<file path="src/rtl/fifo_pkg.sv">
// fifo_pkg: shared definitions for the single-clock FIFO.
//   DEPTH()   - number of words for a given address width (1 << addr_len).
//   ptr_t     - read/write pointer type for the default geometry
//               (ADDR_LEN = 4): ADDR_LEN index bits plus one wrap bit.
//   rd_mode_e - read-port flavour: registered (RD_STD) or
//               first-word-fall-through (RD_FWFT).
package fifo_pkg;

  localparam int DEFAULT_ADDR_LEN = 4;

  function automatic int DEPTH(input int addr_len);
    return 1 << addr_len;
  endfunction

  typedef logic [DEFAULT_ADDR_LEN:0] ptr_t;

  typedef enum logic {
    RD_STD  = 1'b0,
    RD_FWFT = 1'b1
  } rd_mode_e;

endpackage

</file>
<file path="src/rtl/fifo_mem.sv">
// fifo_mem: simple dual-port RAM, synchronous write / asynchronous read.
// Ports:
//   clk   - write clock
//   we    - write enable
//   waddr - write address
//   wdata - write data
//   raddr - read address
//   rdata - combinational read data (mem[raddr])
// Contents are not reset.
module fifo_mem
  import fifo_pkg::*;
#(
  parameter int DATA_LEN = 32,
  parameter int ADDR_LEN = 4
) (
  input  logic                clk,
  input  logic                we,
  input  logic [ADDR_LEN-1:0] waddr,
  input  logic [DATA_LEN-1:0] wdata,
  input  logic [ADDR_LEN-1:0] raddr,
  output logic [DATA_LEN-1:0] rdata
);

  localparam int MEM_DEPTH = DEPTH(ADDR_LEN);

  logic [DATA_LEN-1:0] mem [MEM_DEPTH];

  always_ff @(posedge clk) begin
    if (we) begin
      mem[waddr] <= wdata;
    end
  end

  assign rdata = mem[raddr];

endmodule

</file>
<file path="src/rtl/sync_fifo_param.sv">
// sync_fifo_param: single-clock parametrised FIFO with selectable read mode,
// occupancy count, almost-full/almost-empty flags and sticky error flags.
// Ports:
//   clk, rst_n          - clock, asynchronous active-low reset
//   write_en, wdata_i   - write request and data
//   read_en             - read request (FWFT: pop of the head word)
//   clr_err_i           - clears the sticky overflow/underflow flags
//   rdata_o, rvalid_o   - read data and its valid indication
//   wfull_o, rempty_o   - count == depth / count == 0
//   almost_full_o       - count >= AF_LEVEL
//   almost_empty_o      - count <= AE_LEVEL
//   count_o             - occupancy 0..depth
//   overflow_o          - sticky: write attempted while it could not be accepted
//   underflow_o         - sticky: read attempted while empty
module sync_fifo_param
  import fifo_pkg::*;
#(
  parameter int DATA_LEN = 32,
  parameter int ADDR_LEN = 4,
  parameter int FWFT     = 0,
  parameter int AF_LEVEL = 12,
  parameter int AE_LEVEL = 2
) (
  input  logic                clk,
  input  logic                rst_n,
  input  logic                write_en,
  input  logic [DATA_LEN-1:0] wdata_i,
  input  logic                read_en,
  input  logic                clr_err_i,
  output logic [DATA_LEN-1:0] rdata_o,
  output logic                rvalid_o,
  output logic                wfull_o,
  output logic                rempty_o,
  output logic                almost_full_o,
  output logic                almost_empty_o,
  output logic [ADDR_LEN:0]   count_o,
  output logic                overflow_o,
  output logic                underflow_o
);

  localparam int             DEPTH_N   = DEPTH(ADDR_LEN);
  localparam logic [ADDR_LEN:0] DEPTH_CNT = DEPTH_N[ADDR_LEN:0];
  localparam logic [ADDR_LEN:0] AF_CNT    = AF_LEVEL[ADDR_LEN:0];
  localparam logic [ADDR_LEN:0] AE_CNT    = AE_LEVEL[ADDR_LEN:0];
  localparam rd_mode_e       RD_MODE   = (FWFT != 0) ? RD_FWFT : RD_STD;

  // Pointers carry one extra wrap bit; only the low ADDR_LEN bits address memory.
  logic [ADDR_LEN:0]   wptr;
  logic [ADDR_LEN:0]   rptr;
  logic [ADDR_LEN:0]   count;
  logic [ADDR_LEN:0]   count_next;
  logic                wr_acc;
  logic                rd_acc;
  logic [DATA_LEN-1:0] mem_rdata;

  // A write into a full FIFO is still taken when a read frees a slot in the
  // same cycle; a read on an empty FIFO is never taken, even with a write.
  assign rd_acc = read_en & ~rempty_o;
  assign wr_acc = write_en & (~wfull_o | rd_acc);

  assign count_next = count + {{ADDR_LEN{1'b0}}, wr_acc} - {{ADDR_LEN{1'b0}}, rd_acc};

  fifo_mem #(
    .DATA_LEN (DATA_LEN),
    .ADDR_LEN (ADDR_LEN)
  ) u_mem (
    .clk   (clk),
    .we    (wr_acc),
    .waddr (wptr[ADDR_LEN-1:0]),
    .wdata (wdata_i),
    .raddr (rptr[ADDR_LEN-1:0]),
    .rdata (mem_rdata)
  );

  // Pointers, occupancy and status flags. Flags are registered from
  // count_next so they line up with count_o after each edge.
  always_ff @(posedge clk or negedge rst_n) begin
    if (!rst_n) begin
      wptr           <= '0;
      rptr           <= '0;
      count          <= '0;
      wfull_o        <= 1'b0;
      rempty_o       <= 1'b1;
      almost_full_o  <= 1'b0;
      almost_empty_o <= 1'b1;
    end else begin
      if (wr_acc) begin
        wptr <= wptr + 1'b1;
      end
      if (rd_acc) begin
        rptr <= rptr + 1'b1;
      end
      count          <= count_next;
      wfull_o        <= (count_next == DEPTH_CNT);
      rempty_o       <= (count_next == '0);
      almost_full_o  <= (count_next >= AF_CNT);
      almost_empty_o <= (count_next <= AE_CNT);
    end
  end

  assign count_o = count;

  // Sticky error flags; a new error in the same cycle as a clear wins.
  always_ff @(posedge clk or negedge rst_n) begin
    if (!rst_n) begin
      overflow_o  <= 1'b0;
      underflow_o <= 1'b0;
    end else begin
      if (write_en & ~wr_acc) begin
        overflow_o <= 1'b1;
      end else if (clr_err_i) begin
        overflow_o <= 1'b0;
      end
      if (read_en & rempty_o) begin
        underflow_o <= 1'b1;
      end else if (clr_err_i) begin
        underflow_o <= 1'b0;
      end
    end
  end

  generate
    if (RD_MODE == RD_FWFT) begin : g_fwft
      // Head word is presented combinationally; forced to zero while empty so
      // the output is clean after reset and never shows stale memory.
      assign rdata_o  = rempty_o ? '0 : mem_rdata;
      assign rvalid_o = ~rempty_o;
    end else begin : g_std
      logic [DATA_LEN-1:0] rdata_reg;
      logic                rvalid_reg;

      always_ff @(posedge clk or negedge rst_n) begin
        if (!rst_n) begin
          rdata_reg  <= '0;
          rvalid_reg <= 1'b0;
        end else begin
          rvalid_reg <= rd_acc;
          if (rd_acc) begin
            rdata_reg <= mem_rdata;
          end
        end
      end

      assign rdata_o  = rdata_reg;
      assign rvalid_o = rvalid_reg;
    end
  endgenerate

endmodule

</file>
<file path="config.mk">
export PLATFORM = asap7
export DESIGN_NAME = sync_fifo_param
export DESIGN_NICKNAME = d
export VERILOG_FILES = /design/src/rtl/fifo_pkg.sv /design/src/rtl/fifo_mem.sv /design/src/rtl/sync_fifo_param.sv
export SDC_FILE = /design/constraint.sdc
export NUM_CORES = 1
export LEC_CHECK = 0
export ABC_AREA = 1
export BUFFER_PORTS_ARGS = -buffer_cell BUFx2_ASAP7_75t_R
export CAP_MARGIN = 20
export CORE_UTILIZATION = 50
export CORNER = TC
export CTS_BUF_LIST = BUFx2_ASAP7_75t_R
export CTS_CLUSTER_SIZE = 25
export DETAILED_ROUTE_END_ITERATION = 10
export GPL_ROUTABILITY_DRIVEN = 0
export PLACE_DENSITY_LB_ADDON = 0.3
export SETUP_SLACK_MARGIN = 15.0
export SLEW_MARGIN = 20
export SYNTH_ARGS = -nofsm -noshare
export SYNTH_HDL_FRONTEND = slang
export SYNTH_SLANG_ARGS = --single-unit
</file>
<file path="constraint.sdc">
# times in ps, capacitances in fF
create_clock -name clk -period 410 [get_ports clk]
set_input_delay 82 -clock clk [delete_from_list [all_inputs] [get_ports clk]]
set_output_delay 82 -clock clk [all_outputs]
set_load 2 [all_outputs]
</file>
==> results of run 1 <==
[power groups by stage]
stage | registers (mW) | clock network, mW | logic [mW]
2_1_floorplan | 3.71 | 0 | 4.39
3_3_place_gp | 3.78 | 0 | 4.91
3_5_place_dp | 3.79 | 0 | 4.94
4_1_cts | 3.71 | 1.01 | 4.96
5_1_grt | 3.76 | 1.07 | 5.21
6_report | 3.71 | 1.01 | 4.98
[final cells by class]
| cell class | instances | share of cell area (%) |
|---|---|---|
| Sequential cell | 564 | 37.5 |
| Inverter | 194 | 1.98 |
| Tap cell | 271 | 1.76 |
| Multi-Input combinational cell | 2384 | 50.3 |
| Clock buffer | 165 | 2.67 |
| Clock inverter | 11 | 0.155 |
| Timing Repair Buffer | 249 | 5.11 |
| Tie cell | 52 | 0.505 |
[metrics by stage]
| stage | area [um^2] | hold slack [ps] | power, mW | worst slack, ps | util [%] |
|---|---|---|---|---|---|
| after CTS | 449 | 0.492 | 9.68 | 42.8 | 52.5 |
| after floorplan | 433 | 52.3 | 8.10 | 55.4 | - |
| after global routing | 450 | 0.441 | 10.0 | 27.6 | 52.6 |
| final | 450 | 17.6 | 9.70 | 42.9 | 52.6 |
| after detailed placement | 431 | 54.0 | 8.73 | 19.9 | 50.4 |
| after global placement | 431 | 53.7 | 8.69 | 22.5 | 50.4 |
[registers in the layout, summed over array words and instances (netlist names)]
name            flops
rptr                4
count_o             5
rempty_o            1
almost_full_o       1
rvalid_o            1
almost_empty_o      1
underflow_o         1
u_mem.mem         512
overflow_o          1
wptr                4
rdata_o            32
wfull_o             1
[cell usage after synthesis (all sizes together)]
master / instances
AND2: 58
AO21: 677
AO22: 1
AOI21: 218
AOI211: 1
AOI221: 32
BUF: 355
DFFASRHQN: 52
DFFHQN: 512
FA: 1
INV: 194
NAND2: 494
NAND3: 36
NOR2: 175
OA21: 33
OAI21: 122
OR3: 526
OR4: 1
TIEHI: 1
XNOR2: 1
XOR2: 8
[timing repair]
| action | CTS | global route |
|---|---|---|
| gates resized for setup | 0 | 0 |
| hold buffers | 69 | 19 |
| endpoints found under the hold margin | 87 | 19 |
[worst register-to-register path, stage delays in order (launching register included)]
cell         delay, ps
DFFASRHQNx1         83
NAND2x2             29
NAND3x1             22
AO21x1              27
INVx1               14
FAx1                33
AND2x2              35
NAND2x1             14
NAND2x1             11
XOR2x2              36
AOI21x1             18
NAND2x1             15
NAND2x1             16
[path summary, 6_finish.rpt]
kind                                    end  slack [ps]  depth (start not counted)
hold reg to reg            u_mem.mem[15][2]          53                          1
max in group asynchronous        overflow_o         315                          6
hold / removal             u_mem.mem[15][2]          18                          5
min in group asynchronous     almost_full_o          20                          5
setup reg to reg             almost_empty_o          43                         12
setup / recovery             almost_empty_o          43                         12
[layout by cell type (no fill, tap or decap), types with 58 or more instances in the layout]
| cell type | n |
|---|---|
| AND2x2 | 58 |
| AO21x1 | 676 |
| AOI21x1 | 218 |
| BUFx2 | 333 |
| DFFHQNx1 | 512 |
| INVx1 | 181 |
| NAND2x1 | 493 |
| NOR2x1 | 175 |
| OAI21x1 | 122 |
| OR3x1 | 526 |
[routing by layer]
metal / GRT usage, % / wire [um]
M2: 29.7 / 3790
M3: 25.7 / 5170
M7: 0 / 6
M4: 2.03 / 1120
M6: 0 / 1
M5: 1.67 / 186
[cells by family (layout without fill, tap and decap cells)]
kind of cell	after synthesis	after routing	synth area share (%)
buf+inv	549	619	8.31
flops	564	564	39.2
compound gates	1084	1084	25.3
xor+xnor	9	9	0.335
fa+ha+maj	1	1	0.0473
simple gates	1290	1290	26.8
other cells	1	52	0.0101
==> results.yml, run 1 <==
power_and_ir_drop:
  netSwitchingFraction_pct: 42.8
  pwr-share-seq_pct: 38.2
  p_leak_nw: 331
  ir_worst_vdd_mv: 12.8
  powerDensity_mw_per_mm2: 21500
  pwr-share-clk_pct: 10.4
  p_comb_share_pct: 51.4
  switching_power_mw: 4.15
  power.internal_mw: 5.55
layout:
  final_nets: 3582
  seq_area_um2: 169
  multi_input_comb_area_um2: 226
  fillCellCount: 4506
  drive_gt1_share_pct: 14.9
  area_delta_synth_final_pct: 4.40
  num_antenna_cells: 0
  finalNonFillerCells: 3890
placement:
  placed_cells: 3626
  numPortBuffers: 80
  dp_hpwl_mm: 5.30
drt:
  drt_pass1_iterations: 4
  wl_per_cell_um: 2.64
  vias: 31000
  drtAntennaViolNets: 0
  avgViaCountPerCell: 7.97
  wirelength_mm: 10.3
  drc_errors: 0
  drtIter0Drc: 557
cts:
  cts.sinks: 564
  cts_setup_buffers: 0
  clkSlewWorstSetupHoldPaths_ps: 26
  ctsHtreeMaxLevel: 3
  insertion_delay_ps: 125
  cts_inserted_buffers: 99
  clockBufferDepth: 3
  cts_tree: "built"
  cts_root_buf: "BUFx2"
sta:
  rsz0062_at_grt: "no"
  maxSlewViolCount: 0
  setup_viol: 0
  max_slew_margin_pct: 25.8
  max_freq_mhz: 2720
  tightestPinTransition_ps: 238
  hold_violations: 0
  min_period_ps: 367
  clock_skew_ps: 15.8
  tns_ps: 0
  min_period_over_period_pct: 89.5
critical_path:
  cp_top_family: "simple AND/OR/NAND/NOR gates"
  cpPeakStageDelay_ps: 83
  reg2reg_from: "rempty_o"
  crit_arrival_ps: 474
  criticalPathCategory: "flop to flop"
  crit_chain: "NAND2x2 > NAND3x1 > AO21x1 > INVx1 > FAx1 > AND2x2 > NAND2x1 > NAND2x1 > XOR2x2 > AOI21x1 > NAND2x1 > NAND2x1"
  cp_num_buf_inv: 1
  cp-end-kind: "flop"
  cp-start-kind: "flop"
  worstSetupStartpoint: "rempty_o"
  critPathRequiredTime_ps: 517
  crit_fanout: 5
  cp_slowest_cell: "DFFASRHQNx1"
  crit_top_cell: "NAND2x1"
die:
  ioPinCount: 81
  die_w_um: 31.4
  core_um2: 855
  initial_core_util_pct: 50.4
  die_y_um: 31.4
  rows: 108
  dieArea_um2: 984
grt:
  grt_pass1_vias: 27100
  grt_usage_pct: 12.2
  grt_start_max_net_pins: 188
  grt-ovfl-total: 0
  grt_pass1_wl_mm: 15.4
job:
  max-cap-violations: 0
min_path:
  hold_path_class: "input port to flop"
  hp-start: "wdata_i[2]"
synthesis:
  syn-cell-area_um2: 431
  synth.avg_cell_area_um2: 0.123
  yosysTopAreaCellShare_pct: 34.6
  yosys.area.top_type: "DFFHQNx1"
  syn_inst: 3498
  yosysSeqAreaShare_pct: 39.2
  synth_cell_type_count: 28
  synthTopCellsByArea: "DFFHQNx1 (35%), AO21x1 (14%), OR3x1 (11%), NAND2x1 (10%), AOI21x1 (5.9%)"
  ys_seq_elements: 564
  yosys_warnings: 1
run_status:
  status: "complete, no violations"
Power figures use the tool's default switching activity.
==> run 2, diff against run 1 <==
MAX_ROUTING_LAYER = M5   (was default)
PLACE_DENSITY = 0.64   (was default)
PLACE_DENSITY_LB_ADDON = default   (was 0.3)
==> run 2 against run 1 <==
  * Clock power barely moved
  * Clock skew fell by 2.1 ps
  * Sequential share of layout area fell by 0.11 points
  * Worst hold slack got worse by 2.6 ps
  * Setup slack got worse by 7.1 ps
  * Non-clock buffer count rose by 12
  * Fmax fell by 1.9%
  * Total power rose by 1.0%
  * Via count rose by 2.0%
  * Register-to-register slack got worse by 7 ps
  * Utilization rose by 0.16 points
  * Critical path type unchanged
==> results.yml, run 2 (same netlist as run 1, synthesis figures left out) <==
critical_path:
  crit_fanout: 48
  cp-end-kind: "flop"
  worstSetupStartpoint: "rempty_o"
  crit_arrival_ps: 480
  reg2reg_from: "rempty_o"
  cp-start-kind: "flop"
  criticalPathCategory: "flop to flop"
  r2r_setup_slack_ps: 36
  critPathRequiredTime_ps: 516
die:
  die_w_um: 31.4
  dieArea_um2: 984
  initial_core_util_pct: 50.4
  die_y_um: 31.4
  rows: 108
  ioPinCount: 81
  core_um2: 855
layout:
  largest_register_ffs: 512
  top_register: "u_mem.mem"
  drive_gt1_share_pct: 15.4
  mostFrequentLayoutCells: "AO21x1 (676), OR3x1 (526), DFFHQNx1 (512)"
  final_common_cell: "AO21x1"
  final_nets: 3596
  final_area_um2: 451
  finalNonFillerCells: 3909
  num_antenna_cells: 0
  area_delta_synth_final_pct: 4.70
grt:
  grt_pass1_wl_mm: 16.4
  grt-ovfl-total: 0
  grt_usage_pct: 16.9
  grt_pass1_vias: 28700
  grt_start_max_net_pins: 129
sta:
  maxSlewViolCount: 0
  hold_violations: 0
  hold_ws_ps: 15.0
  max_freq_mhz: 2670
  setup_ws_ps: 35.8
  max_slew_margin_pct: 25.1
  min_period_ps: 374
  setup_viol: 0
  tightestPinTransition_ps: 240
  min_period_over_period_pct: 91.3
  clock_skew_ps: 13.7
  rsz0062_at_grt: "no"
  tns_ps: 0
drt:
  drt_pass1_iterations: 4
  dr_wl_m4_mm: 1.10
  vias: 31600
  drtIter0Drc: 566
  wl_m3_mm: 5.58
  wl_per_cell_um: 2.80
  avgViaCountPerCell: 8.09
  wirelength_mm: 10.9
  drc_errors: 0
  drtAntennaViolNets: 0
  drt-m2-wl_mm: 4.03
cts:
  insertion_delay_ps: 125
  cts.sinks: 564
  clkSlewWorstSetupHoldPaths_ps: 28
  post_cts_resized: 0
  cts_tree: "built"
  clockBufferDepth: 3
  cts_inserted_buffers: 101
  cts_root_buf: "BUFx2"
  ctsHtreeMaxLevel: 3
placement:
  dp_slack_ps: 28.6
  placed_cells: 3633
  numPortBuffers: 80
  place_area_um2: 431
  dp_hpwl_mm: 5.90
job:
  max-cap-violations: 0
power_and_ir_drop:
  ir_worst_vdd_mv: 9.47
  p_leak_nw: 333
  powerDensity_mw_per_mm2: 21700
run_status:
  status: "complete, no violations"
min_path:
  hold_path_class: "input port to asynchronous set/reset pin"
-- run 2: cell types whose count changed in the layout (fill, tap and decap cells not counted) --
cell,change
BUFx24,-3
INVx2,+4
INVx5,+2
BUFx2,+5
BUFx10,+5
BUFx6f,+6
INVx3,+4
INVx4,-3
BUFx3,-1
-- run 2: timing repair --
| item | in CTS | in global routing |
|---|---|---|
| hold endpoints to repair | 60 | 23 |
| setup buffers | 0 | 0 |
| hold buffers | 70 | 23 |
-- run 2: power breakdown --
group | leakage, nW | switching, mW | internal, mW
registers | 127 | 0.524 | 3.19
clock network | 12.4 | 0.626 | 0.408
logic | 194 | 3.10 | 1.95
total | 333 | 4.25 | 5.55
-- run 2: path summary, 6_finish.rpt --
| kind | end | cells after the start |
|---|---|---|
| min | rptr[2] | 4 |
| min reg2reg | u_mem.mem[15][28] | 1 |
| max | u_mem.mem[5][28] | 7 |
| min in group clk | u_mem.mem[15][10] | 5 |
| max reg2reg | u_mem.mem[5][28] | 7 |
| max in group asynchronous | rdata_o[5] | 5 |
-- run 2: per-layer routing --
metal	up-vias	share of wire (%)	track usage, %
M1	11800	-	-
M2	17600	37	30.7
M3	2004	51	27.9
M4	225	10	2.21
M5	0	2.1	1.99
M6	0	0	-
M7	-	0	-
-- run 2: metrics by stage --
| step | power, mW | utilization, % |
|---|---|---|
| after floorplan | 8.10 | - |
| after global placement | 8.72 | 50.5 |
| after detailed placement | 8.78 | 50.5 |
| after CTS | 9.76 | 52.6 |
| after global routing | 10.1 | 52.8 |
| final | 9.79 | 52.8 |
-- run 2: final cells by class --
cell class | instances | area [um^2]
sequential | 564 | 169
multi-input combinational | 2384 | 226
timing repair buffer | 261 | 23.9
inverter | 194 | 8.88
clock inverter | 18 | 1.18
tie | 52 | 2.27
tap | 271 | 7.90
fill | 4493 | 404
clock buffer | 165 | 12.0
-- run 2: worst max-delay path: stages, from the launching register on --
cell and delay (ps):
DFFASRHQNx1 86, NAND2x2 28, AO21x2 38, OR3x1 50, INVx3 25, BUFx10 33, AO21x1 43, NAND2x1 12
==> run 3, diff against run 2 <==
--- a/config.mk
+++ b/config.mk
@@ -7,6 +7,7 @@
 export LEC_CHECK = 0
 export ABC_AREA = 1
-export BUFFER_PORTS_ARGS = -buffer_cell BUFx2_ASAP7_75t_R
+export BUFFER_PORTS_ARGS = -buffer_cell BUFx4_ASAP7_75t_R
 export CAP_MARGIN = 20
+export CORE_MARGIN = 0.75
 export CORE_UTILIZATION = 50
 export CORNER = TC
==> constraint.sdc (replaced) <==
# times in ps, capacitances in fF
create_clock -name clk -period 410 [get_ports clk]
set_input_delay 41 -clock clk [delete_from_list [all_inputs] [get_ports clk]]
set_output_delay 41 -clock clk [all_outputs]
set_load 2 [all_outputs]
==> run 3 against run 2 <==
  * Wire length rose by 1.9%
  * Combinational power rose by 1%
  * Fmax shrank 1.9%
  * Sequential share of layout area fell by 0.48 points
  * Final cell count up 1.3%
  * Critical path type unchanged
==> results.yml, run 3 (same netlist as run 1, synthesis figures left out) <==
job:
  max-cap-violations: 0
power_and_ir_drop:
  p_leak_nw: 342
  netSwitchingFraction_pct: 43.1
  ir_worst_vdd_mv: 10.8
  pwr-share-seq_pct: 37.8
  p_comb_share_pct: 51.9
  p_total_mw: 9.85
  powerDensity_mw_per_mm2: 21500
  switching_power_mw: 4.25
  power.internal_mw: 5.61
  pwr-share-clk_pct: 10.3
die:
  core_um2: 855
  initial_core_util_pct: 50.4
  die_w_um: 30.9
  ioPinCount: 81
  dieArea_um2: 953
  die_y_um: 30.9
  rows: 108
drt:
  wl_per_cell_um: 2.82
  drtIter0Drc: 559
  vias: 32000
  drc_errors: 0
  drtAntennaViolNets: 0
  avgViaCountPerCell: 8.08
  drt_pass1_iterations: 4
  wirelength_mm: 11.2
sta:
  setup_viol: 0
  maxSlewViolCount: 0
  clock_skew_ps: 12.2
  tns_ps: 0
  min_period_ps: 382
  min_period_over_period_pct: 93.1
  max_freq_mhz: 2620
  tightestPinTransition_ps: 241
  max_slew_margin_pct: 24.6
  rsz0062_at_grt: "no"
  hold_violations: 0
grt:
  grt_pass1_vias: 29200
  grt-ovfl-total: 0
  grt_pass1_wl_mm: 16.6
  grt_usage_pct: 17.9
  grt_start_max_net_pins: 129
placement:
  dp_hpwl_mm: 5.72
  placed_cells: 3616
  numPortBuffers: 80
critical_path:
  cp_slowest_cell: "DFFASRHQNx1"
  crit_top_cell: "BUFx2"
  cp-end-kind: "flop"
  critPathRequiredTime_ps: 523
  criticalPathCategory: "flop to flop"
  reg2reg_from: "rempty_o"
  crit_chain: "NAND2x2 > AO21x2 > OR4x1 > BUFx10 > NOR2x1 > BUFx2 > AOI21x1 > BUFx2"
  cpPeakStageDelay_ps: 84
  cp-start-kind: "flop"
  worstSetupStartpoint: "rempty_o"
  crit_arrival_ps: 495
  crit_fanout: 28
cts:
  insertion_delay_ps: 123
  clockBufferDepth: 3
  cts.sinks: 564
  cts_setup_buffers: 0
  clkSlewWorstSetupHoldPaths_ps: 29
  cts_inserted_buffers: 99
  postCtsHoldBufs: 147
  ctsHtreeMaxLevel: 3
  cts_root_buf: "BUFx2"
  cts_tree: "built"
min_path:
  hold_path_class: "input port to flop"
  hp-start: "wdata_i[3]"
layout:
  drive_gt1_share_pct: 16.6
  top_register: "u_mem.mem"
  final_util_pct: 53.5
  area_delta_synth_final_pct: 6.08
  largest_register_ffs: 512
  mostFrequentLayoutCells: "AO21x1 (676), OR3x1 (526), DFFHQNx1 (512)"
  num_antenna_cells: 0
  finalNonFillerCells: 3961
  final_nets: 3651
  fillCellCount: 4431
  final_common_cell: "AO21x1"
run_status:
  status: "complete, no violations"
[run 3: per-layer routing]
| layer | GRT usage, % | wire length, um | vias to the layer above | share of wire [%] |
|---|---|---|---|---|
| M5 | 1.76 | 183 | 0 | 1.6 |
| M1 | - | - | 11900 | - |
| M2 | 32.2 | 4060 | 17900 | 36 |
| M6 | - | 0 | 0 | 0 |
| M3 | 29.8 | 5730 | 2001 | 51 |
| M4 | 2.69 | 1190 | 205 | 11 |
| M7 | - | 0 | - | 0 |
[run 3: cell type report]
type,instances,area [um^2],share of cell area [%]
clock buffer,166,12.1,2.65
clock inverter,12,0.744,0.163
inverter,194,8.88,1.94
multi-input combinational,2384,226,49.5
sequential,564,169,37.0
tap,271,7.90,1.73
tie,52,2.27,0.497
timing repair buffer,318,30.2,6.59
[run 3: power groups by stage]
| stage | logic (mW) | registers (mW) | clock network [mW] |
|---|---|---|---|
| after floorplan | 4.39 | 3.71 | 0 |
| after global placement | 4.95 | 3.78 | 0 |
| after detailed placement | 5.00 | 3.80 | 0 |
| after CTS | 5.08 | 3.72 | 1.02 |
| after global routing | 5.33 | 3.77 | 1.08 |
| final | 5.11 | 3.72 | 1.02 |
[run 3: final timing paths]
path | end | slack [ps] | depth (start not counted)
worst max-delay path | u_mem.mem[15][9] | 28 | 8
worst min-delay path | u_mem.mem[15][3] | 16 | 7
worst max register to register | u_mem.mem[15][9] | 28 | 8
worst min register to register | u_mem.mem[15][6] | 53 | 1
max in group asynchronous | almost_empty_o | 325 | 7
min in group asynchronous | rvalid_o | 27 | 7
[run 3: stage by stage]
| step | area [um^2] | hold WS, ps | setup slack, ps |
|---|---|---|---|
| floorplan | 433 | 14.3 | 57.0 |
| global placement | 432 | 53.5 | 43.3 |
| detailed placement | 432 | 54.0 | 41.2 |
| CTS | 456 | 0.0558 | 37.7 |
| global route | 457 | 0.291 | 23.2 |
| finish | 457 | 16.0 | 28.4 |
[run 3: worst max-delay path, delay by kind of cell (launching register included)]
family                 cells  cell delay (ps)
AO/OA/AOI/OAI              2               50
buffers and inverters      3               95
flip-flops                 1               84
AND/OR/NAND/NOR            3              113
